<file path="src/rtl/overflow_guard_accum.sv">
// Burst accumulator: sums COUNT operand pairs per burst and presents one result with a sticky overflow flag.
// Optional build macro ACCUM_SATURATE_EN selects clamping instead of wrapping on overflow.
module overflow_guard_accum #(
    parameter int WIDTH = 4,
    parameter int COUNT = 4
) (
    input  logic             clk,
    input  logic             rst,
    input  logic             i_start,
    input  logic             i_in_valid,
    output logic             o_in_ready,
    input  logic [WIDTH-1:0] i_in_a,
    input  logic [WIDTH-1:0] i_in_b,
    output logic             o_out_valid,
    input  logic             i_out_ready,
    output logic [WIDTH-1:0] o_out_sum,
    output logic             o_out_ovf,
    output logic             o_busy
);

    typedef enum logic [1:0] {
        ST_IDLE  = 2'b00,
        ST_ACCUM = 2'b01,
        ST_DONE  = 2'b10
    } state_t;

    localparam logic [WIDTH+1:0] MAX_TOTAL = {2'b00, {WIDTH{1'b1}}};
    localparam logic [7:0]       LAST_IDX  = 8'(COUNT - 1);

    // Plain vector so the unused 2'b11 code point stays representable.
    logic [1:0]       r_state;
    state_t           w_state_nxt;
    logic [WIDTH-1:0] r_acc;
    logic             r_ovf;
    logic [7:0]       r_cnt;
    logic [WIDTH-1:0] r_out_sum;
    logic             r_out_ovf;

    logic [WIDTH:0]   w_pair;
    logic [WIDTH+1:0] w_total;
    logic             w_over;
    logic [WIDTH-1:0] w_acc_upd;
    logic             w_ovf_upd;
    logic             w_xfer;
    logic             w_last;

    // State register.
    always_ff @(posedge clk or posedge rst) begin
        if (rst) begin
            r_state <= 2'(ST_IDLE);
        end else begin
            r_state <= 2'(w_state_nxt);
        end
    end

    // Next-state and handshake decode from the registered state only.
    always_comb begin
        w_state_nxt = ST_IDLE;
        o_in_ready  = 1'b0;
        o_out_valid = 1'b0;
        o_busy      = 1'b1;
        case (r_state)
            2'(ST_IDLE): begin
                o_busy = 1'b0;
                if (i_start) begin
                    w_state_nxt = ST_ACCUM;
                end else begin
                    w_state_nxt = ST_IDLE;
                end
            end
            2'(ST_ACCUM): begin
                o_in_ready = 1'b1;
                if (w_last) begin
                    w_state_nxt = ST_DONE;
                end else begin
                    w_state_nxt = ST_ACCUM;
                end
            end
            2'(ST_DONE): begin
                o_out_valid = 1'b1;
                if (i_out_ready) begin
                    w_state_nxt = ST_IDLE;
                end else begin
                    w_state_nxt = ST_DONE;
                end
            end
            default: begin
                w_state_nxt = ST_IDLE;
            end
        endcase
    end

    // Overflow-checked sum of the incoming pair into the running total.
    always_comb begin
        w_pair    = {1'b0, i_in_a} + {1'b0, i_in_b};
        w_total   = {2'b00, r_acc} + {1'b0, w_pair};
        w_over    = (w_total > MAX_TOTAL);
        w_ovf_upd = r_ovf | w_over;
`ifdef ACCUM_SATURATE_EN
        if (w_over) begin
            w_acc_upd = {WIDTH{1'b1}};
        end else begin
            w_acc_upd = w_total[WIDTH-1:0];
        end
`else
        w_acc_upd = w_total[WIDTH-1:0];
`endif
        w_xfer = (r_state == 2'(ST_ACCUM)) && i_in_valid;
        w_last = w_xfer && (r_cnt == LAST_IDX);
    end

    // Accumulator, flag, pair counter and the registered result.
    always_ff @(posedge clk or posedge rst) begin
        if (rst) begin
            r_acc     <= '0;
            r_ovf     <= 1'b0;
            r_cnt     <= 8'd0;
            r_out_sum <= '0;
            r_out_ovf <= 1'b0;
        end else begin
            case (r_state)
                2'(ST_IDLE): begin
                    if (i_start) begin
                        r_acc     <= '0;
                        r_ovf     <= 1'b0;
                        r_cnt     <= 8'd0;
                        r_out_sum <= '0;
                        r_out_ovf <= 1'b0;
                    end else begin
                        r_acc <= r_acc;
                    end
                end
                2'(ST_ACCUM): begin
                    if (w_xfer) begin
                        r_acc <= w_acc_upd;
                        r_ovf <= w_ovf_upd;
                        r_cnt <= r_cnt + 8'd1;
                        if (w_last) begin
                            r_out_sum <= w_acc_upd;
                            r_out_ovf <= w_ovf_upd;
                        end else begin
                            r_out_sum <= r_out_sum;
                        end
                    end else begin
                        r_acc <= r_acc;
                    end
                end
                2'(ST_DONE): begin
                    r_acc <= r_acc;
                end
                default: begin
                    // Corrupted state: drop everything rather than leak a partial result.
                    r_acc     <= '0;
                    r_ovf     <= 1'b0;
                    r_cnt     <= 8'd0;
                    r_out_sum <= '0;
                    r_out_ovf <= 1'b0;
                end
            endcase
        end
    end

    assign o_out_sum = r_out_sum;
    assign o_out_ovf = r_out_ovf;

endmodule
</file>
<file path="config.mk">
export PLATFORM = ihp-sg13g2
export DESIGN_NAME = overflow_guard_accum
export DESIGN_NICKNAME = d
export VERILOG_FILES = /design/src/rtl/overflow_guard_accum.sv
export SDC_FILE = /design/constraint.sdc
export NUM_CORES = 1
export LEC_CHECK = 0
export BUFFER_PORTS_ARGS = -buffer_cell sg13g2_buf_2
export CAP_MARGIN = 20
export CORE_MARGIN = 22
export CORE_UTILIZATION = 56
export CTS_CLUSTER_DIAMETER = 50
export CTS_CLUSTER_SIZE = 7
export DETAILED_ROUTE_END_ITERATION = 10
export GPL_TIMING_DRIVEN = 0
export PLACE_DENSITY = 0.83
export RECOVER_POWER = 50
export SYNTH_ARGS = -nofsm -noshare
export SYNTH_HDL_FRONTEND = slang
export SYNTH_SLANG_ARGS = --single-unit
</file>
<file path="constraint.sdc">
create_clock -name clk -period 1.3 [get_ports clk]
set_input_delay 0.065 -clock clk [delete_from_list [all_inputs] [get_ports clk]]
set_output_delay 0.065 -clock clk [all_outputs]
set_load 0.05 [all_outputs]
</file>
<file path="ihp-sg13g2_excerpts/config.mk">
# From ihp-sg13g2/config.mk (excerpt)
# A value set with ?= is a default, which the design's own settings replace.
export DONT_USE_CELLS += \
sg13g2_lgcp_1 \
sg13g2_sighold \
sg13g2_slgcp_1 \
sg13g2_dfrbp_2
export CORE_MARGIN ?= 17.5
export PLACE_DENSITY ?= 0.65
export MIN_ROUTING_LAYER    ?= Metal2
export MAX_ROUTING_LAYER    ?= Metal5
</file>
<file path="ihp-sg13g2_excerpts/tech.lef">
# From ihp-sg13g2/lef/sg13g2_tech.lef (excerpt)
LAYER Metal2
  TYPE ROUTING ;
  DIRECTION VERTICAL ;
  PITCH 0.48 ;
  WIDTH 0.20 ;
END Metal2
LAYER Metal3
  TYPE ROUTING ;
  DIRECTION HORIZONTAL ;
  PITCH 0.42 ;
  WIDTH 0.20 ;
END Metal3
LAYER Metal4
  TYPE ROUTING ;
  DIRECTION VERTICAL ;
  PITCH 0.48 ;
  WIDTH 0.20 ;
END Metal4
LAYER Metal5
  TYPE ROUTING ;
  DIRECTION HORIZONTAL ;
  PITCH 0.42 ;
  WIDTH 0.20 ;
END Metal5
# From ihp-sg13g2/lef/sg13g2_stdcell.lef (excerpt)
SITE CoreSite
  CLASS CORE ;
  SIZE 0.48 BY 3.78 ;
END CoreSite
</file>
<file path="ihp-sg13g2_excerpts/setRC.tcl">
# From ihp-sg13g2/setRC.tcl (excerpt)
# Resistance in kohm and capacitance in pF, per um of wire. Final timing uses extracted values instead.
set_layer_rc -layer Metal2 -resistance 2.53519E-03 -capacitance 1.69121E-04
set_layer_rc -layer Metal3 -resistance 1.54329E-03 -capacitance 1.82832E-04
set_layer_rc -layer Metal4 -resistance 6.31424E-04 -capacitance 1.66454E-04
set_layer_rc -layer Metal5 -resistance 6.84051E-04 -capacitance 8.57431E-05
set_wire_rc -signal -resistance 2.07259E-03 -capacitance 1.73072E-04
set_wire_rc -clock -resistance 2.48603E-03 -capacitance 1.44812E-04
</file>
<file path="ihp-sg13g2_excerpts/cells.lib">
/* Parts of the Liberty data used for synthesis and timing (excerpt, values as in the source).
   Cells: for some kinds of gate, the type with the most total area after synthesis (run 1). Some
   cells of the worst setup path after synthesis (run 1) are included. Delay tables are given for
   some arcs of that path, cut to the rows and columns near its slews and loads. The other tables
   are samples, cut to their first index points. Everything else is left out. */
/* ihp-sg13g2/lib/sg13g2_stdcell_typ_1p20V_25C.lib */
library (sg13g2_stdcell_typ_1p20V_25C) {
  delay_model : table_lookup;
  capacitive_load_unit (1,pf);
  leakage_power_unit : "1pW";
  time_unit : "1ns";
  voltage_unit : "1V";
  nom_temperature : 25;
  nom_voltage : 1.2;
  operating_conditions (sg13g2_stdcell_typ_1p20V_25C) {
    process : 1;
    temperature : 25;
    voltage : 1.2;
  }
  power_lut_template (POWER_7x7ds1) {
    variable_1 : input_transition_time;
    variable_2 : total_output_net_capacitance;
  }
  lu_table_template (TIMING_DELAY_7x7ds1) {
    variable_1 : input_net_transition;
    variable_2 : total_output_net_capacitance;
  }
  power_lut_template (passive_POWER_7x1ds1) {
    variable_1 : input_transition_time;
  }
  cell (sg13g2_a21o_1) {
    area : 12.7008;
    cell_leakage_power : 158.296;
    pin (X) {
      direction : "output";
      function : "((A1*A2)+B1)";
      max_capacitance : 0.3;
    }
    pin (A1) {
      direction : "input";
      capacitance : 0.00271758;
      rise_capacitance : 0.00270998;
      fall_capacitance : 0.00272519;
    }
    pin (A2) {
      direction : "input";
      capacitance : 0.00280734;
      rise_capacitance : 0.00285139;
      fall_capacitance : 0.00276328;
    }
    pin (B1) {
      direction : "input";
      capacitance : 0.00263163;
      rise_capacitance : 0.00269596;
      fall_capacitance : 0.00256731;
    }
  }
  cell (sg13g2_dfrbpq_1) {
    area : 48.9888;
    cell_leakage_power : 510.516;
    pin (Q) {
      direction : "output";
      function : "IQ";
      max_capacitance : 0.3;
      timing () {
        related_pin : "CLK";
        timing_sense : non_unate;
        timing_type : rising_edge;
        cell_rise (TIMING_DELAY_7x7ds1) {
          index_1 ("0.0186, 0.0966, 0.174");
          index_2 ("0.0234, 0.039");
          values ( \
            "0.221556, 0.264872", \
            "0.259702, 0.303134", \
            "0.28525, 0.328671" \
          );
        }
      }
    }
    pin (CLK) {
      direction : "input";
      capacitance : 0.00276968;
      rise_capacitance : 0.00296935;
      fall_capacitance : 0.00253673;
      internal_power () {
        rise_power (passive_POWER_7x1ds1) {
          index_1 ("0.0186, 0.0966");
          values ( \
            "0.0110468, 0.0106605" \
          );
        }
      }
    }
    pin (D) {
      direction : "input";
      capacitance : 0.00141962;
      rise_capacitance : 0.00140953;
      fall_capacitance : 0.00142972;
    }
    pin (RESET_B) {
      direction : "input";
      capacitance : 0.00508666;
      rise_capacitance : 0.00509659;
      fall_capacitance : 0.00507838;
    }
    ff (IQ,IQN) {
      clear : "RESET_B'";
      clocked_on : "CLK";
      next_state : "D";
    }
  }
  cell (sg13g2_inv_1) {
    area : 5.4432;
    pin (Y) {
      direction : "output";
      function : "!(A)";
      max_capacitance : 0.3;
      timing () {
        related_pin : "A";
        timing_sense : negative_unate;
        timing_type : combinational;
        cell_rise (TIMING_DELAY_7x7ds1) {
          index_1 ("0.0186, 0.0966, 0.174");
          index_2 ("0.0648, 0.108");
          values ( \
            "0.199515, 0.318905", \
            "0.243951, 0.363448", \
            "0.285953, 0.405855" \
          );
        }
      }
    }
    pin (A) {
      direction : "input";
      capacitance : 0.00286745;
      rise_capacitance : 0.0029192;
      fall_capacitance : 0.00281571;
    }
  }
  cell (sg13g2_nand3_1) {
    area : 9.072;
    pin (Y) {
      direction : "output";
      function : "!(A*B*C)";
      max_capacitance : 0.3;
      timing () {
        related_pin : "B";
        timing_sense : negative_unate;
        timing_type : combinational;
        cell_fall (TIMING_DELAY_7x7ds1) {
          index_1 ("0.174, 0.3294, 0.6408");
          index_2 ("0.001, 0.0234");
          values ( \
            "0.0964369, 0.254611", \
            "0.119542, 0.308527", \
            "0.151558, 0.395689" \
          );
        }
      }
    }
    pin (A) {
      direction : "input";
      capacitance : 0.00287977;
      rise_capacitance : 0.00291574;
      fall_capacitance : 0.0028438;
    }
    pin (B) {
      direction : "input";
      capacitance : 0.00300949;
      rise_capacitance : 0.00311491;
      fall_capacitance : 0.00290407;
    }
    pin (C) {
      direction : "input";
      capacitance : 0.00297917;
      rise_capacitance : 0.00310025;
      fall_capacitance : 0.00285809;
    }
  }
  cell (sg13g2_nor4_1) {
    area : 10.8864;
    pin (Y) {
      direction : "output";
      function : "!(A+B+C+D)";
      max_capacitance : 0.3;
      timing () {
        related_pin : "B";
        timing_sense : negative_unate;
        timing_type : combinational;
        cell_rise (TIMING_DELAY_7x7ds1) {
          index_1 ("0.0966, 0.174, 0.3294");
          index_2 ("0.001, 0.0234");
          values ( \
            "0.136035, 0.404107", \
            "0.152795, 0.425111", \
            "0.176436, 0.465207" \
          );
        }
      }
    }
    pin (A) {
      direction : "input";
      capacitance : 0.00298675;
      rise_capacitance : 0.0029524;
      fall_capacitance : 0.00302109;
    }
    pin (B) {
      direction : "input";
      capacitance : 0.003003;
      rise_capacitance : 0.00299387;
      fall_capacitance : 0.00301212;
    }
    pin (C) {
      direction : "input";
      capacitance : 0.00297233;
      rise_capacitance : 0.00298617;
      fall_capacitance : 0.00295848;
    }
    pin (D) {
      direction : "input";
      capacitance : 0.00283259;
      rise_capacitance : 0.00292446;
      fall_capacitance : 0.00274073;
    }
  }
  cell (sg13g2_o21ai_1) {
    area : 9.072;
    cell_leakage_power : 126.64;
    pin (Y) {
      direction : "output";
      function : "!((A1+A2)*B1)";
      max_capacitance : 0.3;
      internal_power () {
        related_pin : "B1";
        rise_power (POWER_7x7ds1) {
          index_1 ("0.0186, 0.0966, 0.174");
          index_2 ("0.001, 0.0234, 0.039");
          values ( \
            "0.00172614, 0.00224959, 0.00224182", \
            "0.00156982, 0.00200902, 0.00204874", \
            "0.00172095, 0.00186158, 0.00200056" \
          );
        }
      }
    }
    pin (A1) {
      direction : "input";
      capacitance : 0.00337155;
      rise_capacitance : 0.00346418;
      fall_capacitance : 0.00327892;
    }
    pin (A2) {
      direction : "input";
      capacitance : 0.0033406;
      rise_capacitance : 0.00352754;
      fall_capacitance : 0.00315366;
    }
    pin (B1) {
      direction : "input";
      capacitance : 0.00320963;
      rise_capacitance : 0.00329962;
      fall_capacitance : 0.00311964;
    }
  }
  cell (sg13g2_or3_1) {
    area : 12.7008;
    pin (X) {
      direction : "output";
      function : "(A+B+C)";
      max_capacitance : 0.3;
      timing () {
        related_pin : "B";
        timing_sense : positive_unate;
        timing_type : combinational;
        cell_rise (TIMING_DELAY_7x7ds1) {
          index_1 ("0.0966, 0.174");
          index_2 ("0.001, 0.0234");
          values ( \
            "0.100845, 0.168181", \
            "0.126526, 0.195142" \
          );
        }
      }
    }
    pin (A) {
      direction : "input";
      capacitance : 0.00259423;
      rise_capacitance : 0.00260481;
      fall_capacitance : 0.00258366;
    }
    pin (B) {
      direction : "input";
      capacitance : 0.00252763;
      rise_capacitance : 0.00256438;
      fall_capacitance : 0.00249088;
    }
    pin (C) {
      direction : "input";
      capacitance : 0.00240308;
      rise_capacitance : 0.00249939;
      fall_capacitance : 0.00230678;
    }
  }
  cell (sg13g2_xnor2_1) {
    area : 14.5152;
    cell_leakage_power : 194.767;
    pin (Y) {
      direction : "output";
      function : "!(A^B)";
      max_capacitance : 0.3;
    }
    pin (A) {
      direction : "input";
      capacitance : 0.00562179;
      rise_capacitance : 0.00565498;
      fall_capacitance : 0.0055886;
    }
    pin (B) {
      direction : "input";
      capacitance : 0.00508831;
      rise_capacitance : 0.00510961;
      fall_capacitance : 0.00506701;
    }
  }
}
</file>
# Word-level counts from Yosys, hierarchy flattened
# Index checks and enable logic that the tools add are counted.
# word_totals
regBits,20
output_inout_bits,8
word_cells,45
in_bits,13
# classes
muxes,22
reduce_logical,5
bitwise,2
addsub,3
eq_ne,6
order_cmp,1
# op_table
cell,count
$pmux 4 s3,2
$pmux 8 s3,1
$mux 4,4
$mux 8,2
$add 8x1->8 const B,1
$eq 8x2->1 const B,1
$mux 1,8
$add 4x5->6,1
$gt 6x4->1 const B,1
$ne 2x2->1 const B,3
$pmux 1 s3,2
$pmux 2 s3,1
$add 4x4->5,1
$mux 2,2
$reduce_and 4->1,1
$reduce_and 3->1,1
$eq 2x1->1 const B,1
$eq 2x2->1 const B,1
$logic_and 1x1->1,2
$logic_not 2->1,1
$not 1->1,1
$or 1x1->1,1

# Longest topological paths before layout
# Gate-level depths: netlist (run 1).
# logic_depth
depth_word,7
ltp_mapped,6

# Worst setup path before layout (run 1)
# Ideal clock, no wire load.
# synth_path
path_kind,reg-to-reg
from,register r_state[0]
to,"register r_out_sum[3], in the netlist o_out_sum[3]"
t_arrival_ps,1020
period_less_slack_ps,1136
stages_incl_launch_ff,6
setup_ps,116
t_required_ps,1184
path_slack_ps,164
path_cell_list,dfrbpq_1 nand2b_1 inv_1 nand3_1 nor4_1 or3_1
# synth_via
elab_chain_len,5
# synth_rtl
element,line_no,source
"start, declared",31,logic [1:0] r_state;
"start signal, assigned",50,r_state <= 2'(ST_IDLE);
"start signal, assigned",52,r_state <= 2'(w_state_nxt);
$eq 2x1->1,"108, 121",
$logic_and 1x1->1,108,w_xfer = (r_state == 2'(ST_ACCUM)) && i_in_valid;
$logic_and 1x1->1,109,w_last = w_xfer && (r_cnt == LAST_IDX);
$ne 2x2->1 (no source line),--,
$reduce_and 4->1 (no source line),--,
"end signal, assigned",139,r_out_sum <= w_acc_upd;
"end signal, assigned",142,r_out_sum <= r_out_sum;
"end, declared",36,logic [WIDTH-1:0] r_out_sum;
# Several ways; a longest one is shown, not always the timed one.
# A chain may end at the register's enable or synchronous reset.

# Final worst setup path (run 1)
# layout_path
from,register r_cnt[4]
to,"register r_out_sum[3], in the netlist o_out_sum[3]"
# layout_via
elab_chain_len,4
# layout_rtl
element,line_no,source
"start, declared",35,logic [7:0] r_cnt;
"start signal, assigned",137,r_cnt <= r_cnt + 8'd1;
$eq 8x2->1,109,
$logic_and 1x1->1,109,
$ne 2x2->1 (no source line),--,
$reduce_and 4->1 (no source line),--,
# Every way passes these cells.

# Cells and area after synthesis (run 1), for the excerpt's cell types
# synth_cells_by_type
lib_cell,count,total_area_um2
dfrbpq_1,20,979.8
o21ai_1,18,163.3
xnor2_1,11,159.7
a21o_1,7,88.9
nor4_1,4,43.5
nand3_1,4,36.3
or3_1,2,25.4
inv_1,2,10.9
types not in the excerpt (20),70,698.5
all cells,138,2206.2

# Slew, load and delay along the worst setup path after synthesis (run 1)
# Ideal clock, no wire load.
# synth_path_start
path_kind,reg-to-reg
launch_clk_at_ns,0.0000
# synth_path_arcs
lib_cell,pins,edges,in_slew_ns,load_pF,arc_delay_ns,out_arrival_ns
dfrbpq_1,CLK to Q,rise to rise,0.0000,0.0264,0.2208,0.2208
nand2b_1,B to Y,rise to fall,0.1152,0.0050,0.0846,0.3055
inv_1,A to Y,fall to rise,0.0534,0.0706,0.2353,0.5408
nand3_1,B to Y,rise to fall,0.2908,0.0120,0.2030,0.7438
nor4_1,B to Y,fall to rise,0.1570,0.0026,0.1681,0.9119
or3_1,B to X,rise to rise,0.1149,0.0014,0.1082,1.0201
# synth_path_end
t_arrival_ns,1.0201
t_required_ns,1.1840
path_slack_ns,0.1639

==> results of run 1 <==
## repair_timing
item                       4_1_cts  5_1_grt
setup buffers                    5        1
gates resized for setup          0        3
setup endpoints to repair        4        4
pin swaps                        2        1
## registers in the layout, indices dropped and copies added (netlist names)
register   flops
o_out_sum      4
r_acc          4
r_cnt          8
r_ovf          1
o_out_ovf      1
r_state        2
## logic make-up (layout without fill, tap and decap cells)
| logic type | Yosys count | count (layout) | synth area share (%) |
|---|---|---|---|
| buffers and inverters | 5 | 42 | 1.480 |
| and+or+nand+nor | 61 | 61 | 25.49 |
| DFF | 20 | 20 | 44.41 |
| muxes | 3 | 3 | 2.714 |
| xor gates and xnor gates | 15 | 15 | 9.869 |
| AOI/OAI and AO/OA | 34 | 34 | 16.03 |
## worst paths after layout
check	start	endpoint	slack [ns]	cells after the start
hold / removal	i_out_ready	r_state[1]	0.06	3
max in group asynchronous	rst	o_out_sum[3]	0.76	4
min in group asynchronous	rst	r_state[0]	0.25	3
setup / recovery	r_cnt[4]	o_out_sum[3]	0.09	6
setup reg to reg	r_cnt[4]	o_out_sum[3]	0.09	6
hold reg to reg	o_out_sum[2]	o_out_sum[2]	0.30	2
## final cells by class
| class | instances | area [um2] | share of cell area, % |
|---|---|---|---|
| sequential | 20 | 979.8 | 38.79 |
| inverter | 2 | 10.89 | 0.4310 |
| clock buffer | 5 | 45.36 | 1.796 |
| timing repair buffer | 32 | 270.3 | 10.70 |
| multi-input combinational | 113 | 1198 | 47.41 |
| buffer | 3 | 21.77 | 0.8621 |
## power by group
group,internal [W],switching (W)
clock network,0.0000765,0.000126
registers,0.00115,0.000147
logic,0.000355,0.000486
total,0.00159,0.000759
## worst reg2reg max path: stages, from the launching register on
cell and delay [ns]:
dfrbpq_1 0.24, or4_1 0.23, nor4_2 0.16, o21ai_1 0.12
buf_2 0.12, and2_1 0.08, or3_1 0.14
## cell usage after synthesis, drive strengths merged, types with 3 or more instances
| cell type | n |
|---|---|
| a21o | 7 |
| a21oi | 4 |
| a221oi | 3 |
| buf | 3 |
| dfrbpq | 20 |
| mux2 | 3 |
| nand2 | 13 |
| nand2b | 7 |
| nand3 | 4 |
| nor2 | 9 |
| nor2b | 6 |
| nor3 | 5 |
| nor4 | 5 |
| o21ai | 18 |
| or2 | 4 |
| xnor2 | 11 |
| xor2 | 4 |
## metrics by stage
stage / instance area [um2] / hold slack [ns] / total power [W]
4_1_cts: 2517 / 0.05881 / 0.002352
3_3_place_gp: 2388 / 0.2567 / 0.002091
6_report: 2526 / 0.05954 / 0.002346
5_1_grt: 2526 / 0.04340 / 0.002474
3_5_place_dp: 2431 / 0.2639 / 0.002149
2_1_floorplan: 2206 / 0.1930 / 0.001920
## layer usage
metal   part of all wire [%]  routed length [um]  GRT usage, %  vias up
Metal1                     -                   -             -      578
Metal2                    52                2141         14.10      504
Metal3                    44                1819         8.915       34
Metal4                   3.4                 138             0        0
Metal5                     0                   0             0        -
==> summary.txt, run 1 <==
Setup path
  – CP Data Required Time: 1.38 ns
  – CP delay by family, top: simple AND/OR/NAND/NOR gates
  – CP Capture Type: register
  – CP cell instances: or4_1 > nor4_2 > o21ai_1 > buf_2 > and2_1 > or3_1
  – CP Data Arrival Time: 1.29 ns
  – Critical path fanouts, max: 7
  – WP buf/inv: 1
  – Worst path max stage delay: 0.24 ns
  – Worst Setup Path Type: reg2reg
  – Crit start category: register
  – CP max stage cell: dfrbpq_1

Yosys
  – Cells after synthesis: 138
  – Synthesized area: 2206 um2
  – Avg Inst Size Synth: 15.99 um2
  – Top_reg_cell synth: dfrbpq_1
  – Area leader, netlist: dfrbpq_1
  – Sequential fraction of the synthesis area: 44.41%
  – Cell variety after synth: 28
  – Top cells by area, synth: dfrbpq_1 (44%), o21ai_1 (7.4%), xnor2_1 (7.2%), a21o_1 (4.0%), nand2_1 (3.9%)
  – Ys Warns: 1
  – Number of synthesized register bits: 20
  – Yosys top cell area share: 44.41%
  – Syn nets: 151

CTS
  – Skew-Pair Late Insertion Delay: 0.19 ns
  – CTS sink count: 20
  – H-tree Lvls: 2
  – Maximum clock insertion buffer count: 2
  – Worst-path clk slew: 0.05 ns
  – Clk Tree Root Cell: buf_2
  – Hold-fix buffers, CTS: 0
  – CTS tree: done
  – Total CTS buffers: 5

STA
  – Total Neg Setup Slack: 0 ns
  – Final slew viol count: 0
  – Worst Skew: 0.004636 ns
  – Worst-Margin Slew: 0.2596 ns
  – Min cycle time layout: 1.207 ns
  – Rel. slew slack: 89.65%
  – Finish-stage setup viols: 0
  – Fmax: 828.3 MHz
  – Max-fanout violation count: 0
  – Final Hold Fails: 0
  – Setup ws final: 0.09272 ns
  – Final period util: 92.87%

Floorplanning
  – Die H: 106.8 um
  – Die area: 11400 um2
  – I/O pin count: 21
  – Die X-Extent: 106.8 um
  – FP Rows: 16
  – Core area: 3774 um2
  – Initial Util: 58.46%
  – N_taps: 0

Routing
  – Drt wl/cell: 23.42 um
  – WL final: 4.099 mm
  – Drt pass-1 iters: 4
  – Via/cell ratio: 6.377
  – DRC violations left: 0
  – ANT nets after route: 0
  – Iteration-0 DRC Markers: 83
  – Via count: 1116

Outcome
  – Outcome: complete, no violations

Placed design
  – Place WS: -0.04329 ns
  – Final HPWL DP: 3.282 mm
  – IO buf count: 20
  – Placer Congestion: 0.5101
  – Inst Count DP: 164

Layout
  – Most frequent cells in the layout: buf_2 (26), dfrbpq_1 (20), o21ai_1 (18)
  – Inserted Diodes: 0
  – Filler Cell Count: 182
  – Commonest non-fill, non-tap cell in the layout: buf_2
  – Net count, final: 190
  – Final Util: 66.92%
  – Layout area overhead: 14.47%
  – Layout Cells excl Fill: 175
  – Share of layout cells above drive strength 1: 18.86%

GRT
  – Initial antenna violation count: 0
  – Vias in the first global route: 1180
  – First-pass GRT wire length: 6.789 mm
  – Grt ovf: 0
  – Largest net degree at the start of global routing: 9
  – GRT Util Overall: 5.582%

Power
  – VDD IR-drop max: 9107 uV
  – Leak Pwr: 92.89 nW
  – Power Density: 928.7 nW/um2

Flow run
  – Total of max-cap violations: 0

Hold path
  – HP Class: in2reg
(Power assumes the default switching activity.)
==> run 2, diff against run 1 <==
--- a/config.mk
+++ b/config.mk
@@ -8,12 +8,12 @@
 export BUFFER_PORTS_ARGS = -buffer_cell sg13g2_buf_2
 export CAP_MARGIN = 20
 export CORE_MARGIN = 22
-export CORE_UTILIZATION = 56
+export CORE_UTILIZATION = 51
 export CTS_CLUSTER_DIAMETER = 50
 export CTS_CLUSTER_SIZE = 7
 export DETAILED_ROUTE_END_ITERATION = 10
 export GPL_TIMING_DRIVEN = 0
-export PLACE_DENSITY = 0.83
+export PLACE_DENSITY = 0.8
 export RECOVER_POWER = 50
 export SYNTH_ARGS = -nofsm -noshare
 export SYNTH_HDL_FRONTEND = slang
==> constraint.sdc (replaced) <==
create_clock -name clk -period 1.1 [get_ports clk]
set_input_delay 0.22 -clock clk [delete_from_list [all_inputs] [get_ports clk]]
set_output_delay 0.22 -clock clk [all_outputs]
set_load 0.05 [all_outputs]
==> summary.txt, run 2 (synthesis results as in run 1) <==
CTS
  – Clk Tree Root Cell: buf_2
  – Maximum clock insertion buffer count: 2
  – CTS tree: done
  – H-tree Lvls: 2
  – Worst-path clk slew: 0.07 ns
  – Total CTS buffers: 5
  – Skew-Pair Late Insertion Delay: 0.19 ns
  – CTS sink count: 20

Setup path
  – CP Data Arrival Time: 1.25 ns
  – CP max stage cell: or4_1
  – Worst reg2reg path startpoint: r_cnt[4]
  – CP Data Required Time: 1.13 ns
  – Register-to-Register Path Depth: 7
  – CP Capture Type: register
  – Crit start category: register
  – Critical path fanouts, max: 7
  – RR Endpoint: o_out_ovf
  – Worst Setup Path Type: reg2reg
  – CP delay by family, top: simple AND/OR/NAND/NOR gates
  – CP cell instances: or4_1 > nor4_2 > buf_1 > o21ai_1 > buf_4 > nor2b_1 > a221oi_1
  – Flop2flop setup slack: -0.12 ns
  – Worst path max stage delay: 0.22 ns
  – WP buf/inv: 2

Routing
  – WL final: 4.922 mm
  – Via/cell ratio: 6.423
  – Via count: 1259
  – Drt pass-1 iters: 4
  – Wire length on Metal2: 2.692 mm
  – Drt wl/cell: 25.11 um
  – ANT nets after route: 0
  – Metal4 wire len: 282 um
  – Iteration-0 DRC Markers: 113
  – DRC violations left: 0
  – Wire length on Metal3: 1.947 mm

Hold path
  – Hold path startpoint: i_out_ready
  – Hold Path Stages: 3
  – Worst Hold End: r_state[1]
  – HP Class: in2reg

Layout
  – Commonest non-fill, non-tap cell in the layout: buf_2
  – Share of layout cells above drive strength 1: 31.12%
  – Final Util: 67.26%
  – Most frequent cells in the layout: buf_2 (32), buf_1 (24), o21ai_1 (18)
  – Inserted Diodes: 0
  – Layout Cells excl Fill: 196
  – Net count, final: 208
  – Largest Register: r_cnt
  – Largest register FFs: 8
  – Layout area overhead: 27.88%

GRT
  – Grt ovf: 0
  – GRT Util Overall: 5.297%
  – Initial antenna violation count: 0
  – First-pass GRT wire length: 7.185 mm
  – Vias in the first global route: 1165
  – Largest net degree at the start of global routing: 9

Floorplanning
  – N_taps: 0
  – Die area: 12050 um2
  – Initial Util: 52.60%
  – Die X-Extent: 109.8 um
  – FP Rows: 17
  – Die H: 109.8 um
  – Core area: 4195 um2
  – I/O pin count: 21

Placed design
  – IO buf count: 20
  – Inst Count DP: 164
  – Placer Congestion: 0.5236
  – Final HPWL DP: 3.276 mm

STA
  – Fmax: 820.6 MHz
  – RSZ-0062 raised after global routing: true
  – Worst Skew: 0.01275 ns
  – Worst-Margin Slew: 0.2289 ns
  – Rel. slew slack: 90.87%
  – Max-fanout violation count: 0
  – Final slew viol count: 0
  – Final Hold Fails: 0
  – Min cycle time layout: 1.219 ns
  – Finish-stage setup viols: 5
  – Final period util: 110.8%
  – Total Neg Setup Slack: -0.4068 ns
  – Setup ws final: -0.1186 ns

Power
  – Leak Pwr: 103.4 nW
  – Power Density: 1056 nW/um2
  – VDD IR-drop max: 7236 uV

Outcome
  – Failing checks: setup timing
  – Outcome: finished, violations left

Flow run
  – Total of max-cap violations: 0
[run 2: cell count changes in the layout (fill, tap and decap cells not counted), sizes merged]
cell  previous run  this run
buf             40        61
[run 2: area by class of cell]
cell class | instances | area, um2
buffer | 2 | 16.33
clock buffer | 8 | 67.13
fill | 206 | 1374
inverter | 2 | 12.70
multi-input combinational | 113 | 1259
sequential | 20 | 994.3
timing repair buffer | 51 | 471.7
[run 2: metrics by stage]
stage / area (um2) / power (W) / setup WS, ns / hold WS, ns
after floorplan: 2210 / 0.002271 / 0.008228 / 0.2566
after global placement: 2391 / 0.002473 / -0.3571 / 0.2682
after detailed placement: 2435 / 0.002533 / -0.4690 / 0.2727
after CTS: 2671 / 0.002854 / -0.09531 / 0.2179
after global routing: 2821 / 0.003118 / -0.1724 / 0.2265
final: 2821 / 0.002978 / -0.1186 / 0.2221
[run 2: worst reg2reg max path: cells and delay by family (launching register included)]
family	cells	stage delay, ns
compound gates	2	0.17
flops	1	0.21
buf+inv	2	0.23
simple gates	3	0.45
[run 2: repair_timing]
item                                    in CTS  in global routing
setup buffers                               18                 12
gates resized for setup                     10                 20
pin swaps                                    8                 14
hold buffers                                 0                  0
endpoints found under the hold margin        0                  0
endpoints found under the setup margin      16                 12
[run 2: per-layer routing]
metal | vias to the layer above | part of all wire [%] | global-route usage, %
Metal4 | 0 | 5.7 | 0
Metal1 | 621 | - | -
Metal2 | 590 | 55 | 14.89
Metal5 | - | 0 | 0
Metal3 | 48 | 40 | 7.316
[run 2: report_power, final]
part / switching [W] / total (W) / internal, W
Clock: 0.000160 / 0.000281 / 0.000121
Sequential: 0.000163 / 0.00154 / 0.00138
Combinational: 0.000668 / 0.00115 / 0.000485
[run 2: worst max path at each step]
stage,start,to,slack [ns],cells past startpoint
2_1_floorplan,r_cnt[4],o_out_sum[3],0.008,5
5_1_grt,r_cnt[4],o_out_sum[1],-0.17,7
4_1_cts,r_cnt[4],o_out_ovf,-0.1,7
6_report,r_cnt[4],o_out_ovf,-0.12,7
3_3_place_gp,i_start,o_out_sum[3],-0.36,6
3_5_place_dp,i_start,o_out_sum[3],-0.47,6
==> run 3, diff against run 2 <==
--- a/config.mk
+++ b/config.mk
@@ -8,12 +8,12 @@
 export BUFFER_PORTS_ARGS = -buffer_cell sg13g2_buf_2
 export CAP_MARGIN = 20
 export CORE_MARGIN = 22
-export CORE_UTILIZATION = 51
+export CORE_UTILIZATION = 56
 export CTS_CLUSTER_DIAMETER = 50
 export CTS_CLUSTER_SIZE = 7
 export DETAILED_ROUTE_END_ITERATION = 10
 export GPL_TIMING_DRIVEN = 0
-export PLACE_DENSITY = 0.8
+export PLACE_DENSITY = 0.83
 export RECOVER_POWER = 50
 export SYNTH_ARGS = -nofsm -noshare
 export SYNTH_HDL_FRONTEND = slang
==> constraint.sdc (replaced) <==
create_clock -name clk -period 1.2 [get_ports clk]
set_input_delay 0.24 -clock clk [delete_from_list [all_inputs] [get_ports clk]]
set_output_delay 0.24 -clock clk [all_outputs]
set_load 0.05 [all_outputs]
==> summary.txt, run 3 (synthesis results as in run 1) <==
Layout
  – Layout Cells excl Fill: 181
  – Commonest non-fill, non-tap cell in the layout: buf_2
  – Share of layout cells above drive strength 1: 22.10%
  – Post-route cell area: 2593 um2
  – Layout area overhead: 17.52%
  – Inserted Diodes: 0
  – Most frequent cells in the layout: buf_2 (27), o21ai_1 (18), buf_1 (18)
  – Net count, final: 196
  – Largest register FFs: 8
  – Largest Register: r_cnt
  – Final Util: 68.70%

STA
  – Max-fanout violation count: 0
  – Worst-Margin Slew: 0.2454 ns
  – Fmax: 836.7 MHz
  – Final Hold Fails: 0
  – Final slew viol count: 0
  – Min cycle time layout: 1.195 ns
  – Worst Skew: 0.005323 ns
  – Final period util: 99.60%
  – Rel. slew slack: 90.21%
  – RSZ-0062 raised after global routing: true
  – Finish-stage setup viols: 0

Routing
  – DRC violations left: 0
  – Via/cell ratio: 6.370
  – ANT nets after route: 0
  – Iteration-0 DRC Markers: 78
  – Drt wl/cell: 23.76 um
  – Drt pass-1 iters: 4
  – Via count: 1153
  – WL final: 4.301 mm

Setup path
  – Crit start category: register
  – CP max stage cell: or4_1
  – Critical path fanouts, max: 5
  – CP Data Required Time: 1.28 ns
  – CP Data Arrival Time: 1.27 ns
  – Worst path max stage delay: 0.22 ns
  – CP Capture Type: register
  – CP cell instances: or4_1 > nor4_2 > o21ai_1 > buf_2 > and2_1 > or3_1
  – Worst Setup Path Type: reg2reg

CTS
  – Total CTS buffers: 5
  – Clk Tree Root Cell: buf_2
  – Worst-path clk slew: 0.05 ns
  – H-tree Lvls: 2
  – CTS sink count: 20
  – Skew-Pair Late Insertion Delay: 0.19 ns
  – CTS tree: done
  – Maximum clock insertion buffer count: 2

Placed design
  – IO buf count: 20
  – Post-DP Area: 2431 um2
  – Inst Count DP: 164
  – Final HPWL DP: 3.282 mm
  – Placer Congestion: 0.5101

Power
  – VDD IR-drop max: 5903 uV
  – Total power: 0.002588 W
  – Power Density: 998.0 nW/um2
  – Leak Pwr: 89.42 nW

Floorplanning
  – Die X-Extent: 106.8 um
  – FP Rows: 16
  – Die area: 11400 um2
  – Initial Util: 58.46%
  – Die H: 106.8 um
  – I/O pin count: 21
  – Core area: 3774 um2
  – N_taps: 0

GRT
  – GRT Util Overall: 5.649%
  – Grt ovf: 0
  – First-pass GRT wire length: 6.861 mm
  – Initial antenna violation count: 0
  – Vias in the first global route: 1186
  – Largest net degree at the start of global routing: 9

Hold path
  – HP Class: in2reg

Flow run
  – Total of max-cap violations: 0

Outcome
  – Outcome: complete, no violations
## run 3: report_power, final
| part | switching (W) | internal (W) |
|---|---|---|
| sequential | 0.000161 | 0.00126 |
| combinational | 0.000548 | 0.000405 |
| clock | 0.000134 | 0.0000828 |
## run 3: per-layer routing
layer   global-route usage, %  wire length, um  vias to the layer above  share of wire [%]
Metal1                      -                -                      591                  -
Metal2                  14.41             2333                      523                 54
Metal3                  8.915             1832                       39                 43
Metal4                      0              136                        0                3.2
Metal5                      0                0                        -                  0
## run 3: metrics by stage
stage                     hold WS (ns)  worst slack [ns]  setup TNS (ns)
after global placement          0.2787           -0.2052          -1.147
after floorplan                 0.2712           0.06393               0
after detailed placement        0.2829           -0.1912         -0.8872
final                           0.2394          0.004822               0
after CTS                       0.2338          0.003429               0
after global routing            0.2184          -0.03782        -0.09211
## run 3: what timing repair did
action,CTS,global route
setup buffers,7,6
endpoints found under the setup margin,6,13
gates resized for setup,2,8
pin swaps,4,4
hold buffers,0,0
## run 3: final timing paths
check | to | slack [ns] | cells after the start | start
setup reg to reg | o_out_sum[3] | 0.005 | 6 | r_cnt[3]
min in group asynchronous | r_state[0] | 0.43 | 3 | rst
hold / removal | r_state[1] | 0.24 | 3 | i_out_ready
hold reg to reg | r_state[0] | 0.29 | 1 | r_state[1]
setup / recovery | o_out_sum[3] | 0.005 | 6 | r_cnt[3]
max in group asynchronous | o_out_sum[1] | 0.47 | 4 | rst
## run 3: cell type report
cell class / count / area [um2]
repair buffers: 38 / 323.0
flip-flops and latches: 20 / 987.0
fillers: 179 / 1181
multi-input cells: 113 / 1205
clock buffers: 5 / 45.36
inverters: 2 / 10.89
plain buffers: 3 / 21.77
## run 3: critical path: cells and delay by family (launching register included)
kind,cells,cell delay (ns)
buffers and inverters,1,0.12
AND/OR/NAND/NOR,4,0.63
AO/OA/AOI/OAI,1,0.12
flip-flops,1,0.21
